File: src/rtl/adt7420_i2c_responder_pkg.sv
// Shared definitions for the ADT7420 I2C responder.
//  - Register pointer addresses served by the responder.
//  - FSM state encoding (also exported on the top's dbg_state port).
//  - reg_read(): read-side register map, used to load the next TX byte.
package adt7420_i2c_responder_pkg;

    localparam logic [7:0] REG_TEMP_MSB = 8'h00;
    localparam logic [7:0] REG_TEMP_LSB = 8'h01;
    localparam logic [7:0] REG_CONFIG   = 8'h03;
    localparam logic [7:0] REG_ID       = 8'h0B;

    typedef enum logic [3:0] {
        ST_IDLE      = 4'd0,
        ST_ADDR      = 4'd1,
        ST_ADDR_ACK  = 4'd2,
        ST_PTR       = 4'd3,
        ST_PTR_ACK   = 4'd4,
        ST_WDATA     = 4'd5,
        ST_WDATA_ACK = 4'd6,
        ST_TX        = 4'd7,
        ST_TX_ACK    = 4'd8,
        ST_IGNORE    = 4'd9
    } state_t;

    // Temperature bytes come from the per-transfer snapshot, never from the
    // live input, so MSB and LSB of one read always belong together.
    function automatic logic [7:0] reg_read(input logic [7:0]  ptr,
                                            input logic [15:0] snap,
                                            input logic [7:0]  cfg,
                                            input logic [7:0]  id);
        case (ptr)
            REG_TEMP_MSB: return snap[15:8];
            REG_TEMP_LSB: return snap[7:0];
            REG_CONFIG:   return cfg;
            REG_ID:       return id;
            default:      return 8'h00;
        endcase
    endfunction

endpackage

File: src/rtl/adt7420_i2c_responder_line_filter.sv
// i2c_line_filter: conditions the raw SCL/SDA pins for the responder.
//  - 2-flop synchronizer per line.
//  - Glitch filter: a filtered level only changes after FILT_LEN consecutive
//    synchronized samples disagree with it.
//  - Strobes (one clk wide): scl_rise, scl_fall, start_det, stop_det.
// Ports:
//  clk, rst          system clock, synchronous active-high reset
//  scl_raw, sda_raw  asynchronous pin levels
//  scl_f, sda_f      filtered levels
//  scl_rise/scl_fall filtered SCL edges
//  start_det         SDA fell while SCL high
//  stop_det          SDA rose while SCL high
module i2c_line_filter #(
    parameter int FILT_LEN = 4
) (
    input  logic clk,
    input  logic rst,
    input  logic scl_raw,
    input  logic sda_raw,
    output logic scl_f,
    output logic sda_f,
    output logic scl_rise,
    output logic scl_fall,
    output logic start_det,
    output logic stop_det
);

    localparam int CW = $clog2(FILT_LEN + 1);

    // Bit 0 = SCL, bit 1 = SDA.
    logic [1:0]    sync1;
    logic [1:0]    sync2;
    logic [1:0]    filt;
    logic [1:0]    filt_d;
    logic [CW-1:0] cnt [2];

    always_ff @(posedge clk) begin
        if (rst) begin
            // Idle bus is high on both lines.
            sync1  <= 2'b11;
            sync2  <= 2'b11;
            filt   <= 2'b11;
            filt_d <= 2'b11;
            cnt[0] <= '0;
            cnt[1] <= '0;
        end else begin
            sync1  <= {sda_raw, scl_raw};
            sync2  <= sync1;
            filt_d <= filt;
            for (int i = 0; i < 2; i++) begin
                if (sync2[i] == filt[i]) begin
                    cnt[i] <= '0;
                end else if (cnt[i] == CW'(FILT_LEN - 1)) begin
                    filt[i] <= sync2[i];
                    cnt[i]  <= '0;
                end else begin
                    cnt[i] <= cnt[i] + 1'b1;
                end
            end
        end
    end

    assign scl_f    = filt[0];
    assign sda_f    = filt[1];
    assign scl_rise = filt[0] & ~filt_d[0];
    assign scl_fall = ~filt[0] & filt_d[0];
    // SCL must be high both before and after the SDA change.
    assign start_det = filt_d[1] & ~filt[1] & filt[0] & filt_d[0];
    assign stop_det  = ~filt_d[1] & filt[1] & filt[0] & filt_d[0];

endmodule

File: src/rtl/adt7420_i2c_responder.sv
// adt7420_i2c_responder: I2C target emulating an ADT7420 temperature sensor.
// Answers pointer writes and register reads; never stretches SCL.
// Ports:
//  CLK100MHZ   system clock (only clock)
//  rst         synchronous active-high reset
//  scl_in      raw SCL pin
//  sda_in      raw SDA pin
//  sda_oe      1 = pull SDA low (open drain)
//  temp_word   live temperature, {temp[12:0], 3'b000}
//  config_reg  register 0x03 contents
//  busy        1 from START until STOP
//  addr_hit    one-cycle pulse when our address is ACKed
//  dbg_state   current FSM state (state_t encoding)
//
// Bit framing: SDA is sampled on filtered SCL rises (bit_cnt counts them).
// Every change of sda_oe happens on a filtered SCL fall and is registered,
// so it lands at least one clock after the fall is seen. An ACK state is
// entered on the fall after the 8th rise and left on the following fall,
// so it covers exactly the 9th SCL period.
module adt7420_i2c_responder
    import adt7420_i2c_responder_pkg::*;
#(
    parameter logic [6:0] DEV_ADDR = 7'h4B,
    parameter int         FILT_LEN = 4,
    parameter logic [7:0] ID_VALUE = 8'hCB
) (
    input  logic        CLK100MHZ,
    input  logic        rst,
    input  logic        scl_in,
    input  logic        sda_in,
    output logic        sda_oe,
    input  logic [15:0] temp_word,
    output logic [7:0]  config_reg,
    output logic        busy,
    output logic        addr_hit,
    output logic [3:0]  dbg_state
);

    logic scl_f, sda_f, scl_rise, scl_fall, start_det, stop_det;

    i2c_line_filter #(.FILT_LEN(FILT_LEN)) u_filter (
        .clk       (CLK100MHZ),
        .rst       (rst),
        .scl_raw   (scl_in),
        .sda_raw   (sda_in),
        .scl_f     (scl_f),
        .sda_f     (sda_f),
        .scl_rise  (scl_rise),
        .scl_fall  (scl_fall),
        .start_det (start_det),
        .stop_det  (stop_det)
    );

    state_t      state, state_n;
    logic [3:0]  bit_cnt, bit_cnt_n;
    logic [7:0]  shift_sr, shift_sr_n;
    logic [7:0]  pointer, pointer_n;
    logic [7:0]  config_n;
    logic [15:0] temp_snap, temp_snap_n;
    logic [7:0]  tx_byte, tx_byte_n;
    logic        sda_oe_n, addr_hit_n;
    logic [7:0]  pointer_inc, rd_cur, rd_next;

    assign pointer_inc = pointer + 8'd1;
    assign rd_cur      = reg_read(pointer, temp_snap, config_reg, ID_VALUE);
    assign rd_next     = reg_read(pointer_inc, temp_snap, config_reg, ID_VALUE);

    always_ff @(posedge CLK100MHZ) begin
        if (rst) begin
            state      <= ST_IDLE;
            bit_cnt    <= 4'd0;
            shift_sr   <= 8'h00;
            pointer    <= 8'h00;
            config_reg <= 8'h00;
            temp_snap  <= 16'h0000;
            tx_byte    <= 8'h00;
            sda_oe     <= 1'b0;
            addr_hit   <= 1'b0;
        end else begin
            state      <= state_n;
            bit_cnt    <= bit_cnt_n;
            shift_sr   <= shift_sr_n;
            pointer    <= pointer_n;
            config_reg <= config_n;
            temp_snap  <= temp_snap_n;
            tx_byte    <= tx_byte_n;
            sda_oe     <= sda_oe_n;
            addr_hit   <= addr_hit_n;
        end
    end

    always_comb begin
        state_n     = state;
        bit_cnt_n   = bit_cnt;
        shift_sr_n  = shift_sr;
        pointer_n   = pointer;
        config_n    = config_reg;
        temp_snap_n = temp_snap;
        tx_byte_n   = tx_byte;
        sda_oe_n    = sda_oe;
        addr_hit_n  = 1'b0;

        if (stop_det) begin
            state_n  = ST_IDLE;
            sda_oe_n = 1'b0;
        end else if (start_det) begin
            // Also covers repeated START; the pointer is deliberately kept.
            state_n   = ST_ADDR;
            bit_cnt_n = 4'd0;
            sda_oe_n  = 1'b0;
        end else begin
            case (state)
                ST_ADDR, ST_PTR, ST_WDATA: begin
                    if (scl_rise && bit_cnt != 4'd8) begin
                        shift_sr_n = {shift_sr[6:0], sda_f};
                        bit_cnt_n  = bit_cnt + 4'd1;
                        // 8th address bit of a matching read: freeze temperature.
                        if (state == ST_ADDR && bit_cnt == 4'd7 &&
                            shift_sr[6:0] == DEV_ADDR && sda_f) begin
                            temp_snap_n = temp_word;
                        end
                    end else if (scl_fall && bit_cnt == 4'd8) begin
                        if (state == ST_ADDR) begin
                            if (shift_sr[7:1] == DEV_ADDR) begin
                                state_n    = ST_ADDR_ACK;
                                sda_oe_n   = 1'b1;
                                addr_hit_n = 1'b1;
                            end else begin
                                state_n = ST_IGNORE;
                            end
                        end else if (state == ST_PTR) begin
                            pointer_n = shift_sr;
                            state_n   = ST_PTR_ACK;
                            sda_oe_n  = 1'b1;
                        end else begin
                            state_n  = ST_WDATA_ACK;
                            sda_oe_n = 1'b1;
                        end
                    end
                end
                ST_ADDR_ACK: begin
                    if (scl_fall) begin
                        bit_cnt_n = 4'd0;
                        // shift_sr[0] still holds the R/W bit.
                        if (shift_sr[0]) begin
                            state_n   = ST_TX;
                            tx_byte_n = rd_cur;
                            sda_oe_n  = ~rd_cur[7];
                        end else begin
                            state_n  = ST_PTR;
                            sda_oe_n = 1'b0;
                        end
                    end
                end
                ST_PTR_ACK: begin
                    if (scl_fall) begin
                        state_n   = ST_WDATA;
                        bit_cnt_n = 4'd0;
                        sda_oe_n  = 1'b0;
                    end
                end
                ST_WDATA_ACK: begin
                    if (scl_fall) begin
                        if (pointer == REG_CONFIG) begin
                            config_n = shift_sr;
                        end
                        pointer_n = pointer_inc;
                        state_n   = ST_WDATA;
                        bit_cnt_n = 4'd0;
                        sda_oe_n  = 1'b0;
                    end
                end
                ST_TX: begin
                    if (scl_rise && bit_cnt != 4'd8) begin
                        bit_cnt_n = bit_cnt + 4'd1;
                    end else if (scl_fall) begin
                        if (bit_cnt == 4'd8) begin
                            state_n  = ST_TX_ACK;
                            sda_oe_n = 1'b0;
                        end else begin
                            // After k rises the next bit is index 7-k.
                            sda_oe_n = ~tx_byte[~bit_cnt[2:0]];
                        end
                    end
                end
                ST_TX_ACK: begin
                    if (scl_rise && sda_f) begin
                        state_n = ST_IGNORE;
                    end else if (scl_fall) begin
                        pointer_n = pointer_inc;
                        tx_byte_n = rd_next;
                        sda_oe_n  = ~rd_next[7];
                        bit_cnt_n = 4'd0;
                        state_n   = ST_TX;
                    end
                end
                default: begin
                    // IDLE and IGNORE only leave on START/STOP.
                end
            endcase
        end
    end

    assign busy      = (state != ST_IDLE);
    assign dbg_state = state;

endmodule

File: config.mk
export PLATFORM = asap7
export DESIGN_NAME = adt7420_i2c_responder
export DESIGN_NICKNAME = d
export VERILOG_FILES = /design/src/rtl/adt7420_i2c_responder_pkg.sv /design/src/rtl/adt7420_i2c_responder_line_filter.sv /design/src/rtl/adt7420_i2c_responder.sv
export SDC_FILE = /design/constraint.sdc
export NUM_CORES = 1
export LEC_CHECK = 0
export CORE_ASPECT_RATIO = 1.75
export CORE_MARGIN = 2
export CORE_UTILIZATION = 23
export CORNER = BC
export DETAILED_ROUTE_END_ITERATION = 16
export DONT_BUFFER_PORTS = 1
export PLACE_DENSITY = 0.52
export SYNTH_ARGS = -nofsm -noshare
export SYNTH_HDL_FRONTEND = slang
export SYNTH_SLANG_ARGS = --single-unit
File: constraint.sdc
# times in ps, capacitances in fF
create_clock -name CLK100MHZ -period 210 [get_ports CLK100MHZ]
set_input_delay 31.5 -clock CLK100MHZ [delete_from_list [all_inputs] [get_ports CLK100MHZ]]
set_output_delay 31.5 -clock CLK100MHZ [all_outputs]
set_load 3 [all_outputs]
After elaboration in Yosys (flattened, before gate mapping)
Memories as Yosys holds them, arrays and structs flattened.
Cells that the tools add are included.
{ "word_totals": {"inputBits": 20, "mem_count": 1, "elab_cells": 209, "ramBits": 6, "output_inout_bits": 15, "register_bits": 66} }
{ "op_classes": {"n_lt_le_gt_ge": 1, "n_eq_ne": 47, "mux": 80, "add_sub_neg": 4, "bitwise_logic": 29, "n_reduce_logical": 32} }
{ "memory_table": {"columns": ["memory", "words", "width", "read_ports", "rd_clocked_by_memory_dff", "wr", "line", "source"], "rows": [
  ["u_filter.cnt", 2, 3, 2, 0, 2, "adt7420_i2c_responder_line_filter.sv:35", "logic [CW-1:0] cnt [2];"]
]} }
{ "op_table": {"columns": ["op", "count"], "rows": [
  ["two-way mux 8 bit", 10],
  ["case mux 8 bit (4 select lines)", 2],
  ["two-way mux 4 bit", 15],
  ["two-way mux 1 bit", 39],
  ["!= test 3 bit (second input constant)", 9],
  ["case mux 8 bit (3 select lines)", 1],
  ["!= test 2 bit (second input constant)", 11],
  ["two-way mux 3 bit", 7],
  ["== test 4 x 3 -> 1 bit (second input constant)", 5],
  ["case mux 4 bit (5 select lines)", 1],
  ["AND reduction 9 bit", 2],
  ["== test 8 x 1 -> 1 bit (second input constant)", 2],
  ["== test 8 x 2 -> 1 bit (second input constant)", 2],
  ["== test 8 x 4 -> 1 bit (second input constant)", 2],
  ["zero test 8 bit", 2],
  ["case mux 8 bit (2 select lines)", 1],
  ["== test 7 bit (second input constant)", 2],
  ["inverter 1 bit", 14],
  ["case mux 4 bit (3 select lines)", 1],
  ["AND reduction 10 bit", 1],
  ["AND reduction 5 bit", 2],
  ["OR reduction 3 bit", 3],
  ["adder 8 x 1 -> 8 bit (second input constant)", 1],
  ["AND 1 bit", 8],
  ["29 further kinds", 50]
]} }

Depth between registers and ports, before layout
Gate-level depths: netlist of the first run.
{ "logic_depth": {"ltp_word": 8, "mapped_depth": 9, "depth_no_buf": 6} }

By module
From an unflattened synthesis of the first run, not the netlist that was laid out.
{ "unflattened": {"cells_unflattened": 503, "area_unflattened_um2": 61.819} }
{ "modules_own_cells": {"columns": ["module", "area_each_um2", "n_inst", "cells_per_inst", "seq_area_each_um2"], "rows": [
  ["adt7420_i2c_responder", 54.267, 1, 450, 16.913],
  ["i2c_line_filter", 7.552, 1, 53, 4.082]
]} }

Worst setup path before layout of the first run
No wires, ideal clock.
{ "synth_path": {"path_kind": "register -> register", "from": "register shift_sr[2]", "to": "register temp_snap[3]", "slack_ps": -10.5, "arrival_ps": 205.3, "stages_incl_launch_ff": 9, "path_buffers": 2, "setup_ps": 15.2, "cell_sequence": "DFFHQNx1 INVx2 OR4x1 OR4x1 OR5x1 BUFx3 BUFx3 NAND2x1 OA211x2"} }
{ "synth_via": {"elab_chain_cells": 4} }
{ "synth_lines": {"columns": ["item", "line", "source"], "rows": [
  ["from (decl)", "adt7420_i2c_responder.sv:56", "logic [7:0] shift_sr, shift_sr_n;"],
  ["from (signal assigned)", "adt7420_i2c_responder.sv:82", "shift_sr <= shift_sr_n;"],
  ["== test 7 bit", "adt7420_i2c_responder.sv:119", "shift_sr[6:0] == DEV_ADDR && sda_f) begin"],
  ["logical AND 1 bit", "adt7420_i2c_responder.sv:118", "if (state == ST_ADDR && bit_cnt == 4'd7 &&"],
  ["logical AND 1 bit", "adt7420_i2c_responder.sv:119", null],
  ["AND reduction 5 bit (no source line)", null, null],
  ["to (signal assigned)", "adt7420_i2c_responder.sv:85", "temp_snap <= temp_snap_n;"],
  ["to (decl)", "adt7420_i2c_responder.sv:59", "logic [15:0] temp_snap, temp_snap_n;"]
]} }
No other way between the ends.
A chain may end at the register's enable or synchronous reset.

Worst setup path after layout of the first run
{ "layout_path": {"from": "register state[1] (netlist: dbg_state[1])", "to": "register pointer[7]"} }
{ "layout_via": {"elab_chain_cells": 4, "word_cells_on_any_way": 14, "cone_classes": "eq/ne (10); mux (1); reduce/logical (3)"} }
{ "layout_lines": {"columns": ["item", "line", "source"], "rows": [
  ["from (decl)", "adt7420_i2c_responder.sv:54", "state_t state, state_n;"],
  ["from (signal assigned)", "adt7420_i2c_responder.sv:80", "state <= state_n;"],
  ["== test 4 x 1 -> 1 bit (tied with other cells)", "adt7420_i2c_responder.sv:112, adt7420_i2c_responder.sv:123", null],
  ["OR reduction 3 bit", "adt7420_i2c_responder.sv:112", "case (state)"],
  ["!= test 2 bit (no source line) or nonzero test 3 bit (tied branches)", null, null],
  ["AND reduction 8 bit (no source line)", null, null],
  ["to (signal assigned)", "adt7420_i2c_responder.sv:83", "pointer <= pointer_n;"],
  ["to (decl)", "adt7420_i2c_responder.sv:57", "logic [7:0] pointer, pointer_n;"]
]} }
Several ways; a longest one is shown, not always the timed one.

==> results of run 1 <==
cells in the final DEF, fill, tap and decap left out, types with 2 or more instances in the layout:
master and count:
NOR2x1 23, AND4x1 11, AND3x1 23, OA211x2 51
OAI22x1 4, AND5x1 2, AOI21x1 9, BUFx8 9
OA21x2 25, INVx1 55, OR2x2 13, OR4x1 14
OA222x2 2, AND2x2 15, OR3x1 18, BUFx2 22
AO221x1 3, AOI22x1 4, BUFx3 61, XNOR2x2 2
AO32x1 15, BUFx4f 3, AO21x1 20, NAND2x1 64
OR5x1 4, DFFHQNx1 71, BUFx6f 11, OAI21x1 11
XOR2x2 4
layout make-up:
cell class                 count  area (um^2)
multi-input combinational    346        35.55
tap                          158        4.607
inverter                      56        2.464
fill                        1166        187.8
timing repair buffer          92        8.398
clock buffer                  16        2.741
sequential                    72        21.01
cell usage after synthesis (all sizes together):
master | n | area share, %
OA33 | 1 | 0.23
OA21 | 25 | 4.1
NAND2 | 65 | 9.2
AND4 | 12 | 2.0
XNOR2 | 2 | 0.52
AND2 | 16 | 2.3
AND5 | 2 | 0.38
AOI221 | 1 | 0.33
AO221 | 3 | 0.70
AOI21 | 9 | 1.7
OA222 | 2 | 0.56
AND3 | 24 | 3.4
OR4 | 14 | 2.3
INV | 56 | 4.0
OR5 | 4 | 0.75
XOR2 | 4 | 1.0
OAI22 | 4 | 0.94
AO21 | 20 | 2.8
BUF | 38 | 5.2
OA211 | 51 | 9.6
DFFHQN | 72 | 34
OR2 | 13 | 1.8
AOI22 | 4 | 0.94
AO32 | 15 | 2.8
OR3 | 18 | 2.5
AOI211 | 1 | 0.28
NOR2 | 24 | 3.4
OA31 | 1 | 0.35
OAI21 | 11 | 2.1
what timing repair did:
item | CTS | global route
hold buffers | 19 | 0
hold endpoints to repair | 24 | 0
gates resized for setup | 0 | 4
setup endpoints to repair | 0 | 14
setup buffers | 0 | 1
worst max path at each step:
stage                     cells past startpoint                   endpoint
after floorplan                               8  temp_snap[3]$_SDFFE_PP0P_
after global routing                          8    pointer[7]$_SDFFE_PP0P_
after detailed placement                      7  temp_snap[3]$_SDFFE_PP0P_
final                                         8    pointer[7]$_SDFFE_PP0P_
after global placement                        6        sda_oe$_SDFFE_PP0P_
after CTS                                     7    pointer[7]$_SDFFE_PP0P_
power by group through the flow:
stage | logic [uW] | clock network [uW] | registers (uW)
after floorplan | 567 | 0 | 584
after global placement | 725 | 0 | 592
after detailed placement | 730 | 0 | 592
after CTS | 741 | 537 | 576
after global routing | 778 | 551 | 578
final | 751 | 535 | 577
critical path, delay by kind of cell (launching register included):
kind	cells	cell delay, ps
buffers and inverters	2	41
AO/OA/AOI/OAI	4	77
flip-flops	1	48
AND/OR/NAND/NOR	2	26
layer usage:
metal  part of all wire, %  global-route usage (%)
M4                     5.6                   1.279
M6                       0                       0
M7                       0                       0
M3                      57                   11.05
M5                     4.4                   2.218
M2                      33                   8.261
cell families (layout without fill, tap and decap cells):
kind of cell / count (synthesis) / count (layout) / share of synthesized area [%]
and+or+nand+nor: 192 / 192 / 27.96
DFF: 72 / 72 / 33.83
AOI/OAI and AO/OA: 148 / 148 / 27.44
xor gates and xnor gates: 6 / 6 / 1.551
buffers and inverters: 94 / 164 / 9.211
metrics by stage:
stage / utilization, % / cells / hold slack, ps / total power [uW]
after floorplan: - / 512 / 30.38 / 1151
after global placement: 26.79 / 703 / 30.02 / 1316
after detailed placement: 26.79 / 703 / 29.78 / 1322
after CTS: 28.36 / 738 / 1.302 / 1853
after global routing: 28.47 / 740 / 0.5438 / 1907
final: 28.47 / 740 / 3.379 / 1862
==> impl_metrics.toml, run 1 <==
[global_routing]
overflow = 0
grt_pass1_wl_um = 2481
grt_usage_pct = 4.753
grt_max_degree = 26
grt_pass1_vias = 4690

[setup_path]
crit_top_cell = "BUFx6f"
worstReg2RegStart = "dbg_state[1]$_SDFFE_PP0P_"
cp.arrival_ps = 238
end_kind = "flip-flop"
reg2reg_setup_slack_ps = 2
required_ps = 241
path_cells = "BUFx6f, NAND2x2, NOR2x1, OA21x2, OA211x2, BUFx6f, AO21x1, AOI21x1"
r2r_end = "pointer[7]$_SDFFE_PP0P_"
critPathLaunch = "dbg_state[1]$_SDFFE_PP0P_"
critical_path.max_fanout = 9
worstSetupPathType = "flip-flop to flip-flop"
slowest_delay_ps = 48
start_kind = "flip-flop"
reg2regPathDepth = 8
cpMaxStageDelayCell = "DFFHQNx1"

[timing]
fin_crit_sh_pct = 98.88
skew_ps = 2.338
layout_setup_ws_ps = 2.354
finalSetupViolations = 0
fmax_mhz = 4816
worst-slew-pin-transition_ps = 69.88
hold_viol = 0
slew_headroom_pct = 78.16
rsz0062_at_grt = "yes"
drv_slew = 0
setup_tns_ps = 0
min_period_ps = 207.6

[floorplan]
ioPinCount = 35
dieArea_um2 = 422.4
dieHeight_um = 25.73
die_w_um = 16.42
start_util_pct = 23.63
fp.coreArea_um2 = 262.6
fp-row-count = 79

[worst_hold_path]
hold_path_class = "input pin to flip-flop"
hold_start = "scl_in"
hold_path_depth = 2
hold_end = "u_filter.sync1[0]$_SDFF_PP1_"

[pwr]
power_frac_comb_pct = 40.3
max-vdd-ir-drop_mv = 4.910
netSwitchingPower_uw = 602.8
seqPwrFrac_pct = 31.0
switching_share_pct = 32.37
p_int_uw = 1259
p_per_area_nw_per_um2 = 24910
p_clk_share_pct = 28.7
p_leak_uw = 0.05329

[job]
cap_violations = 0

[route]
wirelength_um = 1669
wl_m2_um = 557
vias = 4961
via_per_inst = 6.704
final_antenna_net_count = 0
wire_per_inst_um = 2.255
firstDrtPassIters = 4
dr_wl_m3_um = 945
m4WireLength_um = 93
drtIter0Drc = 112
drc_errors = 0

[clock_network]
clockBufferDepth = 2
htree_levels = 3
cts-root-buf = "BUFx8"
cts_tree = "built"
clkTransAtPathRegs_ps = 13
clkSinkCount = 72
clk_latency_ps = 42
cts_buffers = 9

[finish]
largest_register_ffs = 16
design_area_um2 = 74.77
diodes = 0
regMostFlops = "temp_snap"
area_growth_pct = 20.49
nets = 597
drive_above_1_share_pct = 39.35

[synthesis]
avgSynthCellArea_um2 = 0.1212
ys_warn_count = 1
syn_inst = 512
synth_seq_cells = 72
syn-cell-area_um2 = 62.05
ys_seq_area_share_pct = 33.83
yosys.cell_types.count = 33
synth.net_count = 532

[placement]
place_area_um2 = 70.35
port_buffers = 0
dp_hpwl_um = 1339
place_worst_setup_slack_ps = -0.4065
place.gp.congestion = 0.6061

[outcome]
outcome = "finished clean"
Power figures use the tool's default switching activity.
==> inputs of run 2 (changes only) <==
Settings changed: SETUP_SLACK_MARGIN set to 30.0.
==> impl_metrics.toml, run 2 (same netlist as run 1, synthesis figures left out) <==
[timing]
holdWs_ps = 3.863
slew_headroom_pct = 79.25
finalSetupViolations = 0
fin_crit_sh_pct = 97.77
drv_slew = 0
min_period_ps = 205.3
fmax_mhz = 4871
skew_ps = 2.714
worst-slew-pin-transition_ps = 66.38
hold_viol = 0
rsz0062_at_grt = "yes"

[setup_path]
critPathLaunch = "shift_sr[2]$_SDFFE_PP0P_"
path_cells = "INVx2, OR4x1, OR4x1, OR5x2, BUFx6f, NAND2x1, OA211x2"
worstReg2RegStart = "shift_sr[2]$_SDFFE_PP0P_"
start_kind = "flip-flop"
slowest_delay_ps = 45
critical_path.endpoint = "temp_snap[10]$_SDFFE_PP0P_"
r2r_end = "temp_snap[10]$_SDFFE_PP0P_"
reg2reg_setup_slack_ps = 5
worstSetupPathType = "flip-flop to flip-flop"
cpMaxStageDelayCell = "OR5x2"
required_ps = 244
cp.arrival_ps = 239
reg2regPathDepth = 7
end_kind = "flip-flop"
crit_top_cell = "OR4x1"
critical_path.max_fanout = 6

[finish]
multi_input_area_um2 = 36.86
regMostFlops = "temp_snap"
final_cell_mix = "81 x BUFx3, 68 x DFFHQNx1, 57 x NAND2x1"
nets = 636
ff_latch_area_um2 = 21.05
design_area_um2 = 80.51
mostFrequentLayoutCell = "BUFx3"
diodes = 0
fillers = 1220
drive_above_1_share_pct = 47.83
largest_register_ffs = 16
utilization_pct = 30.66
area_growth_pct = 29.75

[floorplan]
dieArea_um2 = 422.4
dieHeight_um = 25.73
fp-row-count = 79
fp.coreArea_um2 = 262.6
die_w_um = 16.42
ioPinCount = 35
start_util_pct = 23.63

[global_routing]
grt_pass1_vias = 4830
grt_max_degree = 25
grt_usage_pct = 4.938
overflow = 0
grt_pass1_wl_um = 2603

[route]
dr_wl_m3_um = 987
drtIter0Drc = 143
top_layer = "M7"
wire_per_inst_um = 2.227
m4WireLength_um = 134
vias = 5102
via_per_inst = 6.549
firstDrtPassIters = 4
drc_errors = 0
final_antenna_net_count = 0
wirelength_um = 1735
wl_m2_um = 538

[pwr]
max-vdd-ir-drop_mv = 4.624
p_clk_share_pct = 26.7
p_int_uw = 1332
netSwitchingPower_uw = 636.2
power_frac_comb_pct = 43.9
p_leak_uw = 0.06223
switching_share_pct = 32.33
seqPwrFrac_pct = 29.4
p_per_area_nw_per_um2 = 24440

[clock_network]
cts-root-buf = "BUFx8"
htree_levels = 3
cts_tree = "built"
clkSinkCount = 72
cts_buffers = 9
clkTransAtPathRegs_ps = 13
clk_latency_ps = 42
clockBufferDepth = 2

[placement]
port_buffers = 0
place.gp.congestion = 0.5999
dp_hpwl_um = 1329
place_area_um2 = 70.89

[job]
cap_violations = 0

[outcome]
outcome = "finished clean"

[worst_hold_path]
hold_path_class = "input pin to flip-flop"
==> run 2: changes by cell type in the layout (fill, tap and decap cells not counted), moves of 3 or more <==
cell / previous run / this run
BUFx3: 61 / 81
BUFx6f: 11 / 28
NAND2x1: 64 / 57
NAND2x2: 1 / 8
INVx1: 55 / 49
INVx2: 1 / 7
DFFHQNx1: 71 / 68
DFFHQNx2: 1 / 4
==> run 2: worst max-delay path: cells and delay by family (launching register included) <==
family / cells / cell delay, ps
and+or+nand+nor: 4 / 102
DFF: 1 / 42
AOI/OAI and AO/OA: 1 / 20
buffers and inverters: 2 / 29
==> run 2: worst min-delay path by stage <==
stage / cells after the start / start / end / slack [ps]
3_5_place_dp: 1 / rst / pointer[7]$_SDFFE_PP0P_ / 30
4_1_cts: 2 / scl_in / u_filter.sync1[0]$_SDFF_PP1_ / 2
5_1_grt: 2 / rst / bit_cnt[2]$_SDFFE_PP0P_ / 1
3_3_place_gp: 1 / rst / pointer[7]$_SDFFE_PP0P_ / 30
2_1_floorplan: 1 / u_filter.sync1[0]$_SDFF_PP1_ / u_filter.sync2[0]$_SDFF_PP1_ / 30
6_report: 2 / rst / bit_cnt[2]$_SDFFE_PP0P_ / 4
==> run 2: layout make-up <==
cell class / count / area share [%]
Multi-Input combinational cell: 347 / 45.78
Sequential cell: 72 / 26.15
Timing Repair Buffer: 130 / 15.83
Tap cell: 158 / 5.723
Clock buffer: 16 / 3.350
Inverter: 56 / 3.169
==> run 2: power by group through the flow <==
| stage | clock network (uW) | logic, uW | registers [uW] |
|---|---|---|---|
| after floorplan | 0 | 592 | 585 |
| after global placement | 0 | 736 | 591 |
| after detailed placement | 0 | 738 | 591 |
| after CTS | 530 | 846 | 579 |
| after global routing | 545 | 891 | 579 |
| final | 526 | 863 | 578 |
==> run 2: through the flow <==
| step | std cells | setup TNS [ps] | setup slack [ps] | power (uW) |
|---|---|---|---|---|
| after global routing | 779 | 0 | 0.7100 | 2016 |
| final | 779 | 0 | 4.683 | 1968 |
| after detailed placement | 704 | -10.63 | -2.541 | 1329 |
| after CTS | 767 | 0 | 6.134 | 1954 |
| after floorplan | 512 | -0.06703 | -0.03351 | 1177 |
| after global placement | 704 | -0.8049 | -0.2700 | 1327 |
==> run 2: what timing repair did <==
item,CTS,global route
hold buffers,19,0
endpoints found under the hold margin,24,0
setup buffers,24,12
pin swaps,62,25
gates cloned,4,0
resized for setup,40,6
endpoints found under the setup margin,57,58
==> run 2: metal layers <==
metal / vias up / track usage [%]
M7: - / 0.06531
M6: 2 / 0
M5: 2 / 2.125
M4: 41 / 1.806
M3: 231 / 11.66
M2: 2804 / 8.057
M1: 2022 / -
==> inputs of run 3 (changes only) <==
Settings changed: CAP_MARGIN set to 10, PLACE_DENSITY 0.52 to 0.51.
Clock period 210 ps to 240 ps, I/O delays scaled along.
==> impl_metrics.toml, run 3 (same netlist as run 1, synthesis figures left out) <==
[finish]
mostFrequentLayoutCell = "DFFHQNx1"
nets = 572
area_growth_pct = 17.39
utilization_pct = 27.74
final_cell_mix = "69 x DFFHQNx1, 63 x NAND2x1, 54 x INVx1, 54 x BUFx3, 52 x OA211x2"
regMostFlops = "temp_snap"
diodes = 0
drive_above_1_share_pct = 38.06
largest_register_ffs = 16

[timing]
setup_tns_ps = 0
finalSetupViolations = 0
skew_ps = 2.599
rsz0062_at_grt = "yes"
drv_slew = 0
worst-slew-pin-transition_ps = 69.71
slew_headroom_pct = 78.21
fmax_mhz = 4737
min_period_ps = 211.1
fin_crit_sh_pct = 87.96
hold_viol = 0

[clock_network]
clockBufferDepth = 2
clkTransAtPathRegs_ps = 13
htree_levels = 3
clkSinkCount = 72
clk_latency_ps = 42
cts_buffers = 9
cts-root-buf = "BUFx8"
cts_tree = "built"

[route]
vias = 4836
wire_per_inst_um = 2.345
dr_wl_m3_um = 944
drtIter0Drc = 113
via_per_inst = 6.764
wirelength_um = 1677
wl_m2_um = 531
firstDrtPassIters = 4
drc_errors = 0
m4WireLength_um = 142
final_antenna_net_count = 0

[placement]
place.gp.congestion = 0.5557
dp_hpwl_um = 1278
port_buffers = 0

[worst_hold_path]
hold_path_class = "input pin to flip-flop"

[pwr]
p_per_area_nw_per_um2 = 22290
p_leak_uw = 0.05138
max-vdd-ir-drop_mv = 4.068
power.total_uw = 1623

[global_routing]
grt_pass1_vias = 4600
grt_usage_pct = 4.786
grt_max_degree = 31
grt_pass1_wl_um = 2497
overflow = 0

[setup_path]
end_kind = "flip-flop"
critical_path.max_fanout = 8
start_kind = "flip-flop"
required_ps = 274
cp.arrival_ps = 245
worstSetupPathType = "flip-flop to flip-flop"

[job]
cap_violations = 0

[floorplan]
dieArea_um2 = 422.4
start_util_pct = 23.63
dieHeight_um = 25.73
fp.coreArea_um2 = 262.6
ioPinCount = 35
die_w_um = 16.42
fp-row-count = 79

[outcome]
outcome = "finished clean"
-- run 3: worst paths after layout --
check,endpoint,cells after the start,start,slack [ps]
worst min-delay path,tx_byte[3]$_SDFFE_PP0P_,2,rst,2
worst max register to register,temp_snap[3]$_SDFFE_PP0P_,7,shift_sr[2]$_SDFFE_PP0P_,29
worst max-delay path,temp_snap[3]$_SDFFE_PP0P_,7,shift_sr[2]$_SDFFE_PP0P_,29
worst min register to register,u_filter.sync2[1]$_SDFF_PP1_,1,u_filter.sync1[1]$_SDFF_PP1_,31
-- run 3: final cells by class --
cell class              instances  area (um^2)
clock buffers                  14        2.829
fillers                      1214        189.8
repair buffers                 66        6.022
multi-input cells             347        35.72
well taps                     158        4.607
flip-flops and latches         72        21.04
clock inverters                 2       0.1458
inverters                      56        2.479
-- run 3: critical path: stages, from the launching register on --
cell	delay (ps)
DFFHQNx1	42
INVx2	8
OR4x1	23
OR4x1	27
OR5x1	45
BUFx10	25
NAND2x1	10
OA211x2	20
-- run 3: timing repair --
| item | CTS | global route |
|---|---|---|
| hold buffers | 4 | 2 |
| setup endpoints to repair | 39 | 29 |
| resized for setup | 9 | 2 |
| setup buffers | 16 | 6 |
| pin swaps | 7 | 11 |
| cloned | 3 | 0 |
| endpoints found under the hold margin | 5 | 2 |
-- run 3: report_power, final --
part           internal, uW  leakage, uW  total, uW  switching [uW]
sequential              486       0.0117        506            20.4
combinational           290       0.0370        617             326
clock                   322      0.00270        500             178
total                  1100       0.0514       1620             525
-- run 3: metal layers --
layer | vias up | share of wire [%] | GRT usage [%]
M7 | - | 0 | 0
M6 | 0 | 0 | 0
M5 | 2 | 3.5 | 1.975
M4 | 30 | 8.5 | 1.759
M3 | 230 | 56 | 11.16
M2 | 2678 | 32 | 8.099
M1 | 1896 | - | -
-- run 3: per-stage QoR --
stage	hold WS (ps)	area, um^2	instances	setup WS (ps)
3_3_place_gp	31.41	66.88	668	9.832
5_1_grt	0.08443	72.84	715	23.80
4_1_cts	0.3574	72.10	707	30.18
3_5_place_dp	30.87	66.88	668	7.375
6_report	2.388	72.84	715	28.90
2_1_floorplan	30.38	62.46	512	29.66
